`src/rtl/sine_dds_gen.sv`:
```
// -----------------------------------------------------------------------------
// sine_dds_gen
// Direct digital synthesis sine/cosine generator. A phase accumulator advances
// by a programmable tuning word. A quarter-wave lookup table, mirrored by
// quadrant, produces offset-binary sine and cosine samples through a two-stage
// pipeline.
//
// Ports
//   clk        : single clock, all state updates on the rising edge
//   reset      : asynchronous active-low reset
//   data       : run enable, the accumulator advances on every enabled cycle
//   ftw        : frequency tuning word (PHASE_W bits)
//   ftw_load   : one-cycle strobe that captures ftw into the tuning register
//   phase_clr  : synchronous accumulator clear
//   sineout    : sine sample, offset binary, midpoint 2^(OUT_W-1)
//   cosout     : cosine sample (sine a quarter period ahead)
//   valid      : sineout/cosout carry a fresh sample this cycle
//   wrap       : marks the first sample of a new period
// -----------------------------------------------------------------------------
module sine_dds_gen #(
  parameter int OUT_W    = 8,
  parameter int PHASE_W  = 16,
  parameter int LUT_AW   = 6,
  parameter int FTW_INIT = 32'd256
) (
  input  logic               clk,
  input  logic               reset,
  input  logic               data,
  input  logic [PHASE_W-1:0] ftw,
  input  logic               ftw_load,
  input  logic               phase_clr,
  output logic [OUT_W-1:0]   sineout,
  output logic [OUT_W-1:0]   cosout,
  output logic               valid,
  output logic               wrap
);

  localparam int N   = 32'd1 << LUT_AW;
  localparam int AMP = (32'd1 << (OUT_W - 1)) - 32'd1;

  localparam logic [OUT_W-1:0]   MID      = {1'b1, {(OUT_W-1){1'b0}}};
  localparam logic [LUT_AW:0]    N_IDX    = {1'b1, {LUT_AW{1'b0}}};
  localparam logic [PHASE_W-1:0] FTW_RST  = PHASE_W'(FTW_INIT);
  localparam logic [PHASE_W-1:0] ZERO_PH  = {PHASE_W{1'b0}};

  // round(AMP * sin(pi*k/(2N))), sine evaluated by a Taylor series so the
  // table follows the parameters without an external ROM image.
  function automatic int lut_calc(input int k);
    real x;
    real term;
    real sum;
    x    = 3.14159265358979 * real'(k) / (2.0 * real'(N));
    term = x;
    sum  = x;
    for (int n = 1; n < 12; n++) begin
      term = -term * x * x / (real'(2 * n) * real'(2 * n + 1));
      sum  = sum + term;
    end
    return $rtoi(real'(AMP) * sum + 0.5);
  endfunction

  // Fold a quadrant and the two mirrored table entries into an offset-binary
  // sample. Magnitudes never exceed AMP, so the result stays in 1..2^OUT_W-1.
  function automatic logic [OUT_W-1:0] quad_map(
    input logic [1:0]       q,
    input logic [OUT_W-2:0] mag_fwd,
    input logic [OUT_W-2:0] mag_rev
  );
    logic [OUT_W-1:0] res;
    case (q)
      2'd0:    res = MID + {1'b0, mag_fwd};
      2'd1:    res = MID + {1'b0, mag_rev};
      2'd2:    res = MID - {1'b0, mag_fwd};
      2'd3:    res = MID - {1'b0, mag_rev};
      default: res = MID;
    endcase
    return res;
  endfunction

  // Quarter-wave table, N+1 entries so that lut[N] (the peak) is reachable.
  logic [OUT_W-2:0] lut_s [0:N];

  for (genvar g = 0; g <= N; g++) begin : g_lut
    localparam int LUT_V = lut_calc(g);
    assign lut_s[g] = LUT_V[OUT_W-2:0];
  end

  logic [PHASE_W-1:0] acc_r;
  logic [PHASE_W-1:0] ftw_r;
  logic               wrap_pend_r;
  logic [PHASE_W:0]   sum_s;

  logic [1:0]         q1_r;
  logic [LUT_AW-1:0]  i1_r;
  logic               v1_r;
  logic               w1_r;

  logic [LUT_AW:0]    idx_fwd_s;
  logic [LUT_AW:0]    idx_rev_s;
  logic [OUT_W-1:0]   sin_s;
  logic [OUT_W-1:0]   cos_s;

  assign sum_s = {1'b0, acc_r} + {1'b0, ftw_r};

  // Accumulator, tuning register and the marker that tags the current acc as
  // the first phase of a new period (carry-out or clear of a nonzero phase).
  always_ff @(posedge clk or negedge reset) begin
    if (!reset) begin
      acc_r       <= ZERO_PH;
      ftw_r       <= FTW_RST;
      wrap_pend_r <= 1'b0;
    end else begin
      if (ftw_load) begin
        ftw_r <= ftw;
      end
      if (phase_clr) begin
        acc_r       <= ZERO_PH;
        // A carry that landed exactly on zero and was not yet sampled still
        // belongs to the phase-zero sample that follows the clear.
        wrap_pend_r <= (acc_r != ZERO_PH) || wrap_pend_r;
      end else if (data) begin
        acc_r       <= sum_s[PHASE_W-1:0];
        wrap_pend_r <= sum_s[PHASE_W];
      end
    end
  end

  // Stage 1: split the pre-advance phase into quadrant and truncated index.
  always_ff @(posedge clk or negedge reset) begin
    if (!reset) begin
      q1_r <= 2'd0;
      i1_r <= {LUT_AW{1'b0}};
      v1_r <= 1'b0;
      w1_r <= 1'b0;
    end else begin
      v1_r <= data;
      w1_r <= data & wrap_pend_r;
      if (data) begin
        q1_r <= acc_r[PHASE_W-1 -: 2];
        i1_r <= acc_r[PHASE_W-3 -: LUT_AW];
      end
    end
  end

  // Table lookup; cosine shares the index and sits one quadrant ahead.
  always_comb begin
    idx_fwd_s = {1'b0, i1_r};
    idx_rev_s = N_IDX - idx_fwd_s;
    sin_s     = quad_map(q1_r, lut_s[idx_fwd_s], lut_s[idx_rev_s]);
    cos_s     = quad_map(q1_r + 2'd1, lut_s[idx_fwd_s], lut_s[idx_rev_s]);
  end

  // Stage 2: registered outputs; samples hold through bubbles.
  always_ff @(posedge clk or negedge reset) begin
    if (!reset) begin
      sineout <= MID;
      cosout  <= MID;
      valid   <= 1'b0;
      wrap    <= 1'b0;
    end else begin
      if (v1_r) begin
        sineout <= sin_s;
        cosout  <= cos_s;
        valid   <= 1'b1;
        wrap    <= w1_r;
      end else begin
        valid   <= 1'b0;
        wrap    <= 1'b0;
      end
    end
  end

endmodule

```
`config.mk`:
```
export PLATFORM = ihp-sg13g2
export DESIGN_NAME = sine_dds_gen
export DESIGN_NICKNAME = d
export VERILOG_FILES = /design/src/rtl/sine_dds_gen.sv
export SDC_FILE = /design/constraint.sdc
export NUM_CORES = 1
export LEC_CHECK = 0
export ABC_AREA = 1
export BUFFER_PORTS_ARGS = -buffer_cell sg13g2_buf_1
export CAP_MARGIN = 20
export CORE_UTILIZATION = 40
export CTS_BUF_LIST = sg13g2_buf_8 sg13g2_buf_16
export DETAILED_ROUTE_END_ITERATION = 8
export SLEW_MARGIN = 20
export SYNTH_ARGS = -nofsm -noshare
export SYNTH_HDL_FRONTEND = slang
export SYNTH_SLANG_ARGS = --single-unit
```
`constraint.sdc`:
```
create_clock -name clk -period 1.72 [get_ports clk]
set_input_delay 0.344 -clock clk [delete_from_list [all_inputs] [get_ports clk]]
set_output_delay 0.344 -clock clk [all_outputs]
set_load 0.02 [all_outputs]
```
==> results summary, run 1 <==
The last weighted congestion value of the routability-driven placer came out at 0.5150. The proportion of synthesized chip area in sequential cells came out at 0.3780. The antenna violation net count after detailed routing is 0. Among all stages on the critical path, the largest delay is contributed by sg13g2_dfrbpq_2.

The largest net degree at the start of global routing is 17. The min-delay analysis places its worst path in the category primary input to flop. The total via count after detailed routing came out at 5,233. The clock reaches the later pin of the worst-skew pair after 290 ps.

In the final layout, the share of cells above drive strength 1 is 0.1503. The count of endpoints failing hold in the final timing report is 0. The run finished, with violations left. The critical-path maximum fanout came out at 4. The slew at the pin with the worst max-slew slack came out at 364.6 ps. Before antenna repair, the detailed router went through 5 iterations. The initial antenna violation count came to 0. The count of hold-fix buffers inserted at cts is 0. The endpoint kind of the worst setup timing path is a flop. The die footprint came out at 30,830 um^2.

Using the TritonRoute via totals, the vias-per-cell ratio works out to 5.913. The top cell types in the final layout, fill and taps aside, are sg13g2_buf_1 (224), sg13g2_nand2_1 (106), sg13g2_inv_1 (87), sg13g2_o21ai_1 (67), sg13g2_nor2_1 (57). The final-report max-slew violation count was 0. The cell seen most often among critical-path stages is sg13g2_buf_1.

In the routed design, unresolved DRC markers number 0. The register bit count reported by yosys is 61. The number of library cell types mapped by synthesis is 31.

The net count after synthesis is 653. Across the run, the number of max-cap violations was 0. The type of the worst setup path is flop to flop. The count of routing violations after the opening detailed-route iteration came out at 366. After detailed routing, the average wire length per cell comes to 21.71 um. OpenSTA, run right after detailed placement, puts the worst setup slack at -102.1 ps. Setup repair after global routing could not meet its margin everywhere. The net total in the final layout is 905.

The number of buffers on the longest clock path came out at 2. In this run the horizontal extent of the chip is 175.6 um. The number of warnings issued by yosys came out at 1. The number of buffer cells added on primary ports is 38. The endpoint arrival time on the critical path is 2210 ps. The setup clock skew after layout came out at 5.867 ps. The final reports fail on fanout limit, setup timing. The library cell used most frequently in the layout, excluding fill and tap cells, is sg13g2_buf_1. The signal on the critical path passes through nor2_2 -> o21ai_1 -> nand2_2 -> nand2_2 -> nand2_2 -> buf_1 -> buf_1 -> buf_1 -> buf_1 -> buf_1 -> buf_1 -> buf_1 -> buf_1 -> buf_1 -> buf_1 -> buf_1 -> buf_1 -> buf_1 -> buf_1 -> buf_1 -> buf_1 -> nand2_1 -> o21ai_1. The via count of the first global-routing pass is 4,824. The post-synthesis to final-layout area growth is 33.62%. The multi-input combinational cells in the finished layout cover a total of 4229 um^2.

The analysis attributes to cell leakage a power of 603.1 nW. The fmax is 482.2 MHz. The H-tree was split into 4 levels. The maximum VDD drop is 0.01013 V. Synthesis produced a netlist whose cell count is 632. Fill cells in the final layout number 1,061. In this design, the stage delay of the slowest critical-path cell is 200 ps.

Dividing the synthesized area by the synthesized cell count gives 12.51 um^2. The number of I/O pins is 39. The tree is rooted in a sg13g2_buf_8. The number of sinks driven by the clock tree came out at 61. The clock slew seen by the registers of the worst setup and hold paths came out at 30 ps. The max-fanout violation count came out at 1. For this run, the total global-route usage over all layers was measured as 0.08031.

The count of cells along the worst hold path is 2. The post-DP HPWL is 13,190 um. The flip-flop and latch area is 3001 um^2. The wire length of the first global-routing pass is 29,330 um. The worst-case headroom to the max-slew limit came out at 0.8546. The number of diodes came out at 0. The data required time at the worst endpoint is 1860 ps. The design draws 6.297 mW. The y dimension of the die is 175.6 um.

STA classifies the critical path startpoint as a flop. The total clock buffers created by CTS came out at 17. Wires add up to 19,210 um. The minimum clock period is 2074 ps.

The slack of the critical path is -353.7 ps. After floorplanning, the core was divided into 36 placement rows. For this floorplan the total number of well-tap instances is 0.

TritonCTS built the clock tree. The ratio of final minimum period to clock period is 1.206. The total congestion overflow after global routing is 0. The worst-case reg-to-reg path depth came out at 23.

The setup-violating endpoint count in the final report is 10. The post-synthesis cell area is 7905 um^2. The power per standard cell area is 596.1 nW/um^2. The area of the core is 19,070 um^2.

The initial standard-cell utilization of the core is 0.4145.
## where the power goes
group | total, mW | switching (mW) | internal (mW)
clock network | 1.92 | 0.528 | 1.39
logic | 2.02 | 1.21 | 0.817
registers | 2.35 | 0.114 | 2.24
total | 6.30 | 1.85 | 4.45
## what timing repair did
item / in CTS / in global routing
endpoints found under the setup margin: 10 / 21
setup buffers: 71 / 57
pin swaps: 7 / 34
resized for setup: 9 / 65
## synth_stat cells
| master | n | area (um^2) |
|---|---|---|
| sg13g2_nand2_1 | 128 | 929.0 |
| sg13g2_inv_1 | 90 | 489.9 |
| sg13g2_o21ai_1 | 67 | 607.8 |
| sg13g2_nor2_1 | 64 | 464.5 |
| sg13g2_dfrbpq_1 | 61 | 2988 |
| sg13g2_nand3_1 | 38 | 344.7 |
| sg13g2_a21oi_1 | 35 | 317.5 |
| sg13g2_a22oi_1 | 20 | 217.0 |
| sg13g2_nand2_2 | 14 | 152.4 |
| sg13g2_nor3_1 | 14 | 127.0 |
| sg13g2_buf_1 | 13 | 94.35 |
| sg13g2_nor2_2 | 11 | 119.8 |
| sg13g2_xor2_1 | 9 | 130.6 |
| sg13g2_a221oi_1 | 8 | 116.1 |
| sg13g2_xnor2_1 | 8 | 116.1 |
| sg13g2_mux2_1 | 7 | 127.0 |
| sg13g2_nand3b_1 | 7 | 88.91 |
| sg13g2_nand2b_1 | 6 | 54.43 |
| sg13g2_inv_2 | 5 | 36.29 |
| sg13g2_nor2b_1 | 5 | 45.36 |
| sg13g2_buf_8 | 4 | 94.35 |
| sg13g2_a21o_1 | 3 | 38.10 |
| sg13g2_and2_1 | 3 | 27.22 |
| sg13g2_inv_4 | 3 | 32.66 |
| sg13g2_buf_2 | 2 | 18.14 |
| sg13g2_nor4_1 | 2 | 21.77 |
| sg13g2_a21oi_2 | 1 | 14.52 |
| sg13g2_buf_16 | 1 | 45.36 |
| sg13g2_buf_4 | 1 | 14.52 |
| sg13g2_inv_8 | 1 | 18.14 |
| sg13g2_nor2b_2 | 1 | 12.70 |
## flip-flops by register name, summed over array words and instances, names as in the netlist
signal       count
v1_r             1
wrap_pend_r      1
valid            1
w1_r             1
cosout           8
ftw_r           16
q1_r             2
sineout          8
acc_r           16
i1_r             6
wrap             1
## area by class of cell
cell class | count | share of cell area
clock inverters | 3 | 0.001546
inverters | 99 | 0.05599
flip-flops and latches | 61 | 0.2841
clock buffers | 17 | 0.07094
multi-input cells | 451 | 0.4004
repair buffers | 254 | 0.1870
## per-layer routing
| layer | vias to the layer above | track usage | routed length (um) |
|---|---|---|---|
| Metal5 | - | 0 | 16 |
| Metal4 | 2 | 0.001759 | 1803 |
| Metal3 | 320 | 0.1119 | 7533 |
| Metal2 | 2303 | 0.2203 | 9859 |
| Metal1 | 2608 | - | - |
## path summary, 6_finish.rpt
kind | slack (ps) | from | to
min | 200 | ftw[8] | ftw_r[8]
max reg2reg | -350 | acc_r[1] | acc_r[3]
max | -350 | acc_r[1] | acc_r[3]
max in group asynchronous | 950 | reset | valid
min in group asynchronous | 370 | reset | ftw_r[14]
min reg2reg | 250 | w1_r | wrap
## critical path, delay by kind of cell, from the launching register on
kind	cells	cell delay, ps
flops	1	200
compound gates	2	280
simple gates	5	320
buf+inv	16	1120
## metrics by stage
step / cell area, um^2 / cells / TNS (ps) / util / hold WS (ps)
floorplan: 7905 / 632 / 0 / - / 212.1
global placement: 8802 / 762 / -75.64 / 0.4615 / 249.9
detailed placement: 8802 / 762 / -253.2 / 0.4615 / 248.2
CTS: 10100 / 851 / -91.68 / 0.5293 / 183.5
global route: 10560 / 885 / -3873 / 0.5538 / 197.1
finish: 10560 / 885 / -1388 / 0.5538 / 198.2
## cell families after synthesis
kind of cell              share of synthesized area
and+or+nand+nor                              0.3021
muxes                                       0.01607
xor gates and xnor gates                    0.03122
AOI/OAI and AO/OA                            0.1659
DFF                                          0.3780
buffers and inverters                        0.1067
No activity file was read; power rests on OpenSTA's default activity.
==> run 2, diff against run 1 <==
- SETUP_SLACK_MARGIN: default -> 0.3
==> results summary, run 2 (synthesized netlist as in run 1, its figures left out) <==
The flow ran to the end, but the final reports show violations. The checks that failed: fanout limit, setup timing. The initial antenna violation count came out at 0. The largest registers in the layout are acc_r: 16 flops, ftw_r: 16 flops. Across the VDD grid, the largest voltage drop is 0.01935 V.

The count of routing violations after the opening detailed-route iteration is 355. The critical-path maximum fanout came out at 5. The latest clock arrival within the worst-skew pair is 290 ps. The final-report max-slew violation count was 0. The filler cells instantiated in the layout total 1,074. After detailed placement, the total cell area comes to 8678 um^2. The slack of the critical path is -200.7 ps. The die is 175.6 um tall.

STA classifies the critical path endpoint as a flop. For the worst flop-to-flop path, the logic depth is 18. The total iterations of the first detailed-routing run came out at 5. The slowest stage of the critical path belongs to the cell sg13g2_dfrbpq_2. The setup clock skew after layout is 11.64 ps.

In the routed design, unresolved DRC markers number 0. The slew at the pin with the worst max-slew slack is 364.7 ps. STA classifies the critical path startpoint as a flop. Data arrives at the worst endpoint at 2080 ps.

The number of buffer cells added on primary ports came out at 38. Along the worst hold path, the cell count comes to 2. The detailed router put a total of 9976 um of wire on Metal2. The flop-to-flop setup slack is -200 ps. The ratio of final minimum period to clock period is 1.117. The leakage power is 598.9 nW. The average wire length per cell after detail routing is 21.36 um. The worst pin sits at a relative slew slack of 0.8545. The total congestion overflow after global routing is 0. The total clock buffers created by CTS came out at 17. The path with the worst hold slack has its endpoint at ftw_r[8].

The signal on the critical path passes through inv_8 -> nand2_2 -> buf_8 -> nor2_2 -> nand2_2 -> nand2_2 -> nand2_2 -> buf_8 -> nand3_1 -> nand3_1 -> o21ai_1 -> nand2_2 -> nor2b_2 -> nand2_2 -> xnor2_1 -> nor2_1 -> a221oi_1 -> a22oi_1. The number of diodes came out at 0. The power per standard cell area is 610.9 nW/um^2. Summing over every cut layer, the via total after detailed routing is 5,236. Across every metal layer, demand over resource in global routing totals 0.08089. The via count of the first global-routing pass is 4,792. The fmax is 520.6 MHz. The max-capacitance violation count came out at 0. The max-fanout violation count is 1. The worst register-to-register path begins at i1_r[2]. The die footprint is 30,830 um^2. The min-delay analysis places its worst path in the category primary input to flop. The minimum clock period is 1921 ps. The amount of wire on Metal4 after detailed routing is 2088 um. The library cell used most frequently in the layout, excluding fill and tap cells, is sg13g2_buf_1. The antenna violation net count after detailed routing came out at 0. The critical path in this run is classified as flop to flop. The clock slew seen by the registers of the worst setup and hold paths came out at 30 ps. The launch point of the worst hold path is ftw[8].

The number of vias per cell after detailed routing came out at 5.863. The wire length of the first global-routing pass is 29,380 um. The count of endpoints failing hold in the final timing report was 0. Setup repair after global routing could not meet its margin everywhere.

Data on the critical path is required at its endpoint by 1880 ps. Overall power consumption after layout is estimated at 6.481 mW. Entering global routing, the biggest net connects 17 pins. The region available for standard cell placement spans 19,070 um^2. The Metal3 wirelength from detailed routing is 7010 um. Counting every sink on the clock net gives 61.

The TritonCTS clock tree is done. Among the stages of the critical path, the cell type that occurs most often is sg13g2_nand2_2. The post-route cell area came out at 10,610 um^2. The ratio of cells with drive above 1 in the final layout is 0.1557. The number of buffers and inverters on the critical path is 3.

The H-tree depth reported by CTS came out at 4. In the layout the commonest cells are sg13g2_buf_1 (212), sg13g2_nand2_1 (111), sg13g2_inv_1 (101), sg13g2_o21ai_1 (67), sg13g2_nor2_1 (57). The total routed wirelength is 19,080 um.

The net total in the final layout came out at 901. The family with the most delay on the worst path is simple AND/OR/NAND/NOR gates. The last weighted congestion value of the routability-driven placer is 0.5199. The post-synthesis to final-layout area growth is 34.20%. The tree is rooted in a sg13g2_buf_8.

The placement row count is 36. The number of I/O pins came out at 39. The floorplan step set the die width to 175.6 um. The initial standard-cell utilization of the core came out at 0.4145. The post-DP HPWL came out at 12,910 um. The number of buffers on the longest clock path is 2.

The setup-violating endpoint count in the final report came out at 22. Across the placement rows, the number of tap cells is 0. The biggest cell delay along the critical path is 210 ps. In this run the critical register-to-register path is captured at sineout[4].
## run 2: cell type report
cell class	instances	area (um^2)	share of cell area
Sequential cell	61	3005	0.2832
Clock buffer	17	749.3	0.07063
Timing Repair Buffer	250	1956	0.1844
Inverter	99	587.9	0.05541
Clock inverter	15	81.65	0.007696
Multi-Input combinational cell	451	4229	0.3987
## run 2: layer usage
layer	global-route usage	up-vias	share of wire
Metal1	-	2603	-
Metal2	0.2214	2321	0.52
Metal3	0.1087	312	0.37
Metal4	0.007477	0	0.11
Metal5	0	-	0
## run 2: worst max path at each step
stage | end | slack (ps) | startpoint | cells after the start
6_report | sineout[4] | -200 | i1_r[2] | 18
5_1_grt | acc_r[2] | -290 | ftw_r[1] | 22
4_1_cts | sineout[5] | 20 | i1_r[2] | 17
3_5_place_dp | sineout[5] | -50 | i1_r[2] | 18
3_3_place_gp | cosout[4] | -2 | i1_r[2] | 16
2_1_floorplan | cosout[4] | 100 | i1_r[1] | 18
## run 2: report_power, final
group | switching, mW | internal, mW
Clock | 0.571 | 1.41
Combinational | 1.25 | 0.891
Sequential | 0.109 | 2.24
Total | 1.93 | 4.55
## run 2: through the flow
| step | setup WS (ps) | setup TNS [ps] | hold WS (ps) | util | instances |
|---|---|---|---|---|---|
| after floorplan | 95.38 | 0 | 212.1 | - | 632 |
| after global placement | -1.756 | -3.371 | 248.3 | 0.4550 | 747 |
| after detailed placement | -50.48 | -242.0 | 246.8 | 0.4550 | 747 |
| after CTS | 18.25 | 0 | 169.0 | 0.5385 | 872 |
| after global routing | -290.1 | -4435 | 160.0 | 0.5562 | 893 |
| final | -200.7 | -2569 | 180.8 | 0.5562 | 893 |
## run 2: what timing repair did
action / in CTS / in global routing
setup buffers: 93 / 21
resized for setup: 23 / 48
pin swaps: 39 / 34
setup endpoints to repair: 18 / 26
hold buffers: 0 / 0
==> run 3, diff against run 2 <==
- CORE_UTILIZATION: 40 -> 45
- PLACE_DENSITY: default -> 0.66
==> results summary, run 3 (synthesized netlist as in run 1, its figures left out) <==
The commonest non-fill, non-tap cell in the layout is sg13g2_buf_1. The category of the worst setup path launch point is a flop. In the final layout, the multi-input gates occupy 4233 um^2.

Metal2 is the most crowded layer. The flop-to-flop setup slack came out at -220 ps. The tightest min-delay check is of the primary input to flop type.

The worst register-to-register path ends at acc_r[2]. The setup clock skew after layout came out at 5.141 ps. The post-route DRC violation count is 0. The net total in the final layout is 882. The tool flagged a number of max-cap violations equal to 0. The share of total power consumed by net switching came out at 0.2911.

The region available for standard cell placement spans 16,960 um^2. The sequential share of power is 0.365. The total routed wirelength came out at 18,220 um. For hold timing, the worst endpoint is ftw_r[8].

The startpoint identified for the worst hold timing path is ftw[8]. Headroom to the max-slew limit came out at 0.8966. The worst register-to-register path begins at ftw_r[1]. In this run the number of H-tree levels came out at 4.

The endpoint arrival time on the critical path is 2110 ps. The largest registers in the layout are acc_r: 16 flops, ftw_r: 16 flops. The number of buffer cells added on primary ports is 38.

The leakage power came out at 465.6 nW. Before antenna repair, the detailed router went through 4 iterations. The number of I/O pins is 39. The number of placed instances with taps included came out at 742. IR analysis of the VDD net gives a maximum drop of 0.008518 V. The wire length of the first global-routing pass is 29,700 um.

The root buffer selected by CTS is sg13g2_buf_8. The cell seen most often among critical-path stages is sg13g2_buf_2. The number of inserted filler cells in the final layout is 930. The initial standard-cell utilization of the core is 0.4660.

The share of total power dissipated in combinational logic is 0.329. The count of cells along the worst hold path came out at 2. Timing analysis after detailed placement gives a worst setup slack of -94.90 ps. TritonCTS built the clock tree.

The switching component of the power is 1.875 mW. Across the placement rows, the number of tap cells is 0. The minimum clock period is 1942 ps. The checks that failed: fanout limit, setup timing. The flip-flop and latch area is 3001 um^2. The global-route usage over all layers came out at 0.09064.

The cell family contributing the most delay on the critical path is buffers and inverters. The slowest stage of the critical path is the sg13g2_dfrbpq_2 cell. The run finished, with violations left.

The die is 167.5 um wide. The endpoint kind of the worst setup timing path is a flop. The clock slew seen by the registers of the worst setup and hold paths came out at 30 ps. The critical-path maximum fanout is 3. Internal power comes to 4.566 mW. The detailed router placed 5,099 vias in this run. The number of buffers on the longest clock path came out at 2. The via count of the first global-routing pass is 4,804. The average wire length per cell after detail routing came out at 20.85 um. The biggest cell delay along the critical path is 200 ps. Setup repair after global routing could not meet its margin everywhere.

At the pin with the least slew margin, the transition time is 259.2 ps. The first routing iteration left 420 violations. Walking the worst path, the cells encountered are nor2_2 -> o21ai_1 -> buf_1 -> buf_1 -> buf_1 -> buf_1 -> buf_2 -> buf_2 -> buf_2 -> buf_2 -> buf_2 -> buf_2 -> buf_2 -> buf_2 -> buf_2 -> buf_2 -> buf_2 -> buf_2 -> buf_2 -> buf_1 -> buf_1 -> nor2_1 -> o21ai_1. The global routing Metal3 resource utilization came out at 0.1213. The count of buffering cells on the critical path with inverters included came out at 19. The number of standard cells in the layout, taps in and fillers out is 874. The critical path is of the flop to flop type. The total congestion overflow after global routing came out at 0. The post-place instance area came out at 8620 um^2. The post-route cell area is 10,530 um^2.

The data required time at the worst endpoint is 1890 ps. The initial antenna violation count is 0. The number of sinks driven by the clock tree is 61. The count of hold-fix buffers inserted at cts came out at 0. The ratio of final minimum period to clock period came out at 1.129. The worst-case reg-to-reg path depth is 23. The top cell types in the final layout, fill and taps aside, are sg13g2_buf_1 (184), sg13g2_nand2_1 (112), sg13g2_inv_1 (95), sg13g2_o21ai_1 (67), sg13g2_dfrbpq_1 (54). The power per standard cell area is 612.0 nW/um^2. Once detail routing completed, the nets flagged for antenna violations numbered 0. The placement row count came out at 34. The Metal4 usage came out at 0.004064. The setup-violating endpoint count in the final report is 17. The post-DP HPWL is 13,000 um. The final-report max-slew violation count came out at 0. The die footprint is 28,070 um^2. The largest net degree at the start of global routing came out at 17. The count of endpoints failing hold in the final timing report is 0.

The number of diodes came out at 0. The latest clock arrival within the worst-skew pair came out at 290 ps. In the global route stage, Metal2 resource usage came out at 0.2539. The post-synthesis to final-layout area growth is 33.14%. The max-fanout violation count was 1. The slack of the critical path is -221.8 ps. The die is 167.5 um tall.

The part of the power in the clock network is 0.306. Of the cells placed in the final design, the portion with a size suffix greater than 1 is 0.1762. The number of vias per cell after detailed routing came out at 5.834. The last weighted congestion value of the routability-driven placer came out at 0.5321. The fmax is 515.0 MHz. The total clock buffers created by CTS came out at 17.
[run 3: cell count changes in the layout (fill, tap and decap cells not counted), sizes merged]
cell,delta
buf,-19
[run 3: timing repair]
item                                    in CTS  in global routing
gates resized for setup                     57                 37
setup buffers                               80                 20
endpoints found under the setup margin      19                 25
gates cloned                                 0                  0
pin swaps                                   39                 28
endpoints found under the hold margin        0                  0
[run 3: area by class of cell]
type                            instances  share of cell area
Multi-Input combinational cell        451              0.4022
Inverter                               99             0.05689
Sequential cell                        61              0.2851
Timing Repair Buffer                  231              0.1769
Clock inverter                         15            0.007757
Clock buffer                           17             0.07119
[run 3: through the flow]
stage / hold WS (ps) / util / power (mW) / TNS [ps]
floorplan: 212.1 / - / 3.514 / 0
global placement: 247.9 / 0.5081 / 3.998 / -120.7
detailed placement: 254.5 / 0.5081 / 4.038 / -441.2
CTS: 167.4 / 0.6048 / 6.297 / 0
global route: 171.8 / 0.6204 / 6.783 / -4066
finish: 181.8 / 0.6204 / 6.441 / -1040
[run 3: how the worst max path moves through the flow]
stage,from,end,slack (ps),depth (start not counted)
after global routing,ftw_r[1],wrap_pend_r,-350,21
final,ftw_r[1],acc_r[2],-220,23
after detailed placement,i1_r[2],sineout[4],-90,17
after floorplan,i1_r[1],cosout[4],100,18
after global placement,i1_r[2],cosout[4],-30,17
after CTS,ftw_r[0],acc_r[2],8,23
[run 3: routing by layer]
| layer | vias to the layer above | wire, um |
|---|---|---|
| Metal5 | - | 10 |
| Metal4 | 4 | 1469 |
| Metal1 | 2569 | - |
| Metal2 | 2257 | 9840 |
| Metal3 | 269 | 6901 |
[run 3: power by group through the flow]
stage,registers (mW),clock network (mW),logic [mW]
6_report,2.35,1.97,2.12
5_1_grt,2.38,2.06,2.34
4_1_cts,2.35,2.00,1.94
3_5_place_dp,2.37,0,1.67
3_3_place_gp,2.36,0,1.64
2_1_floorplan,2.41,0,1.11
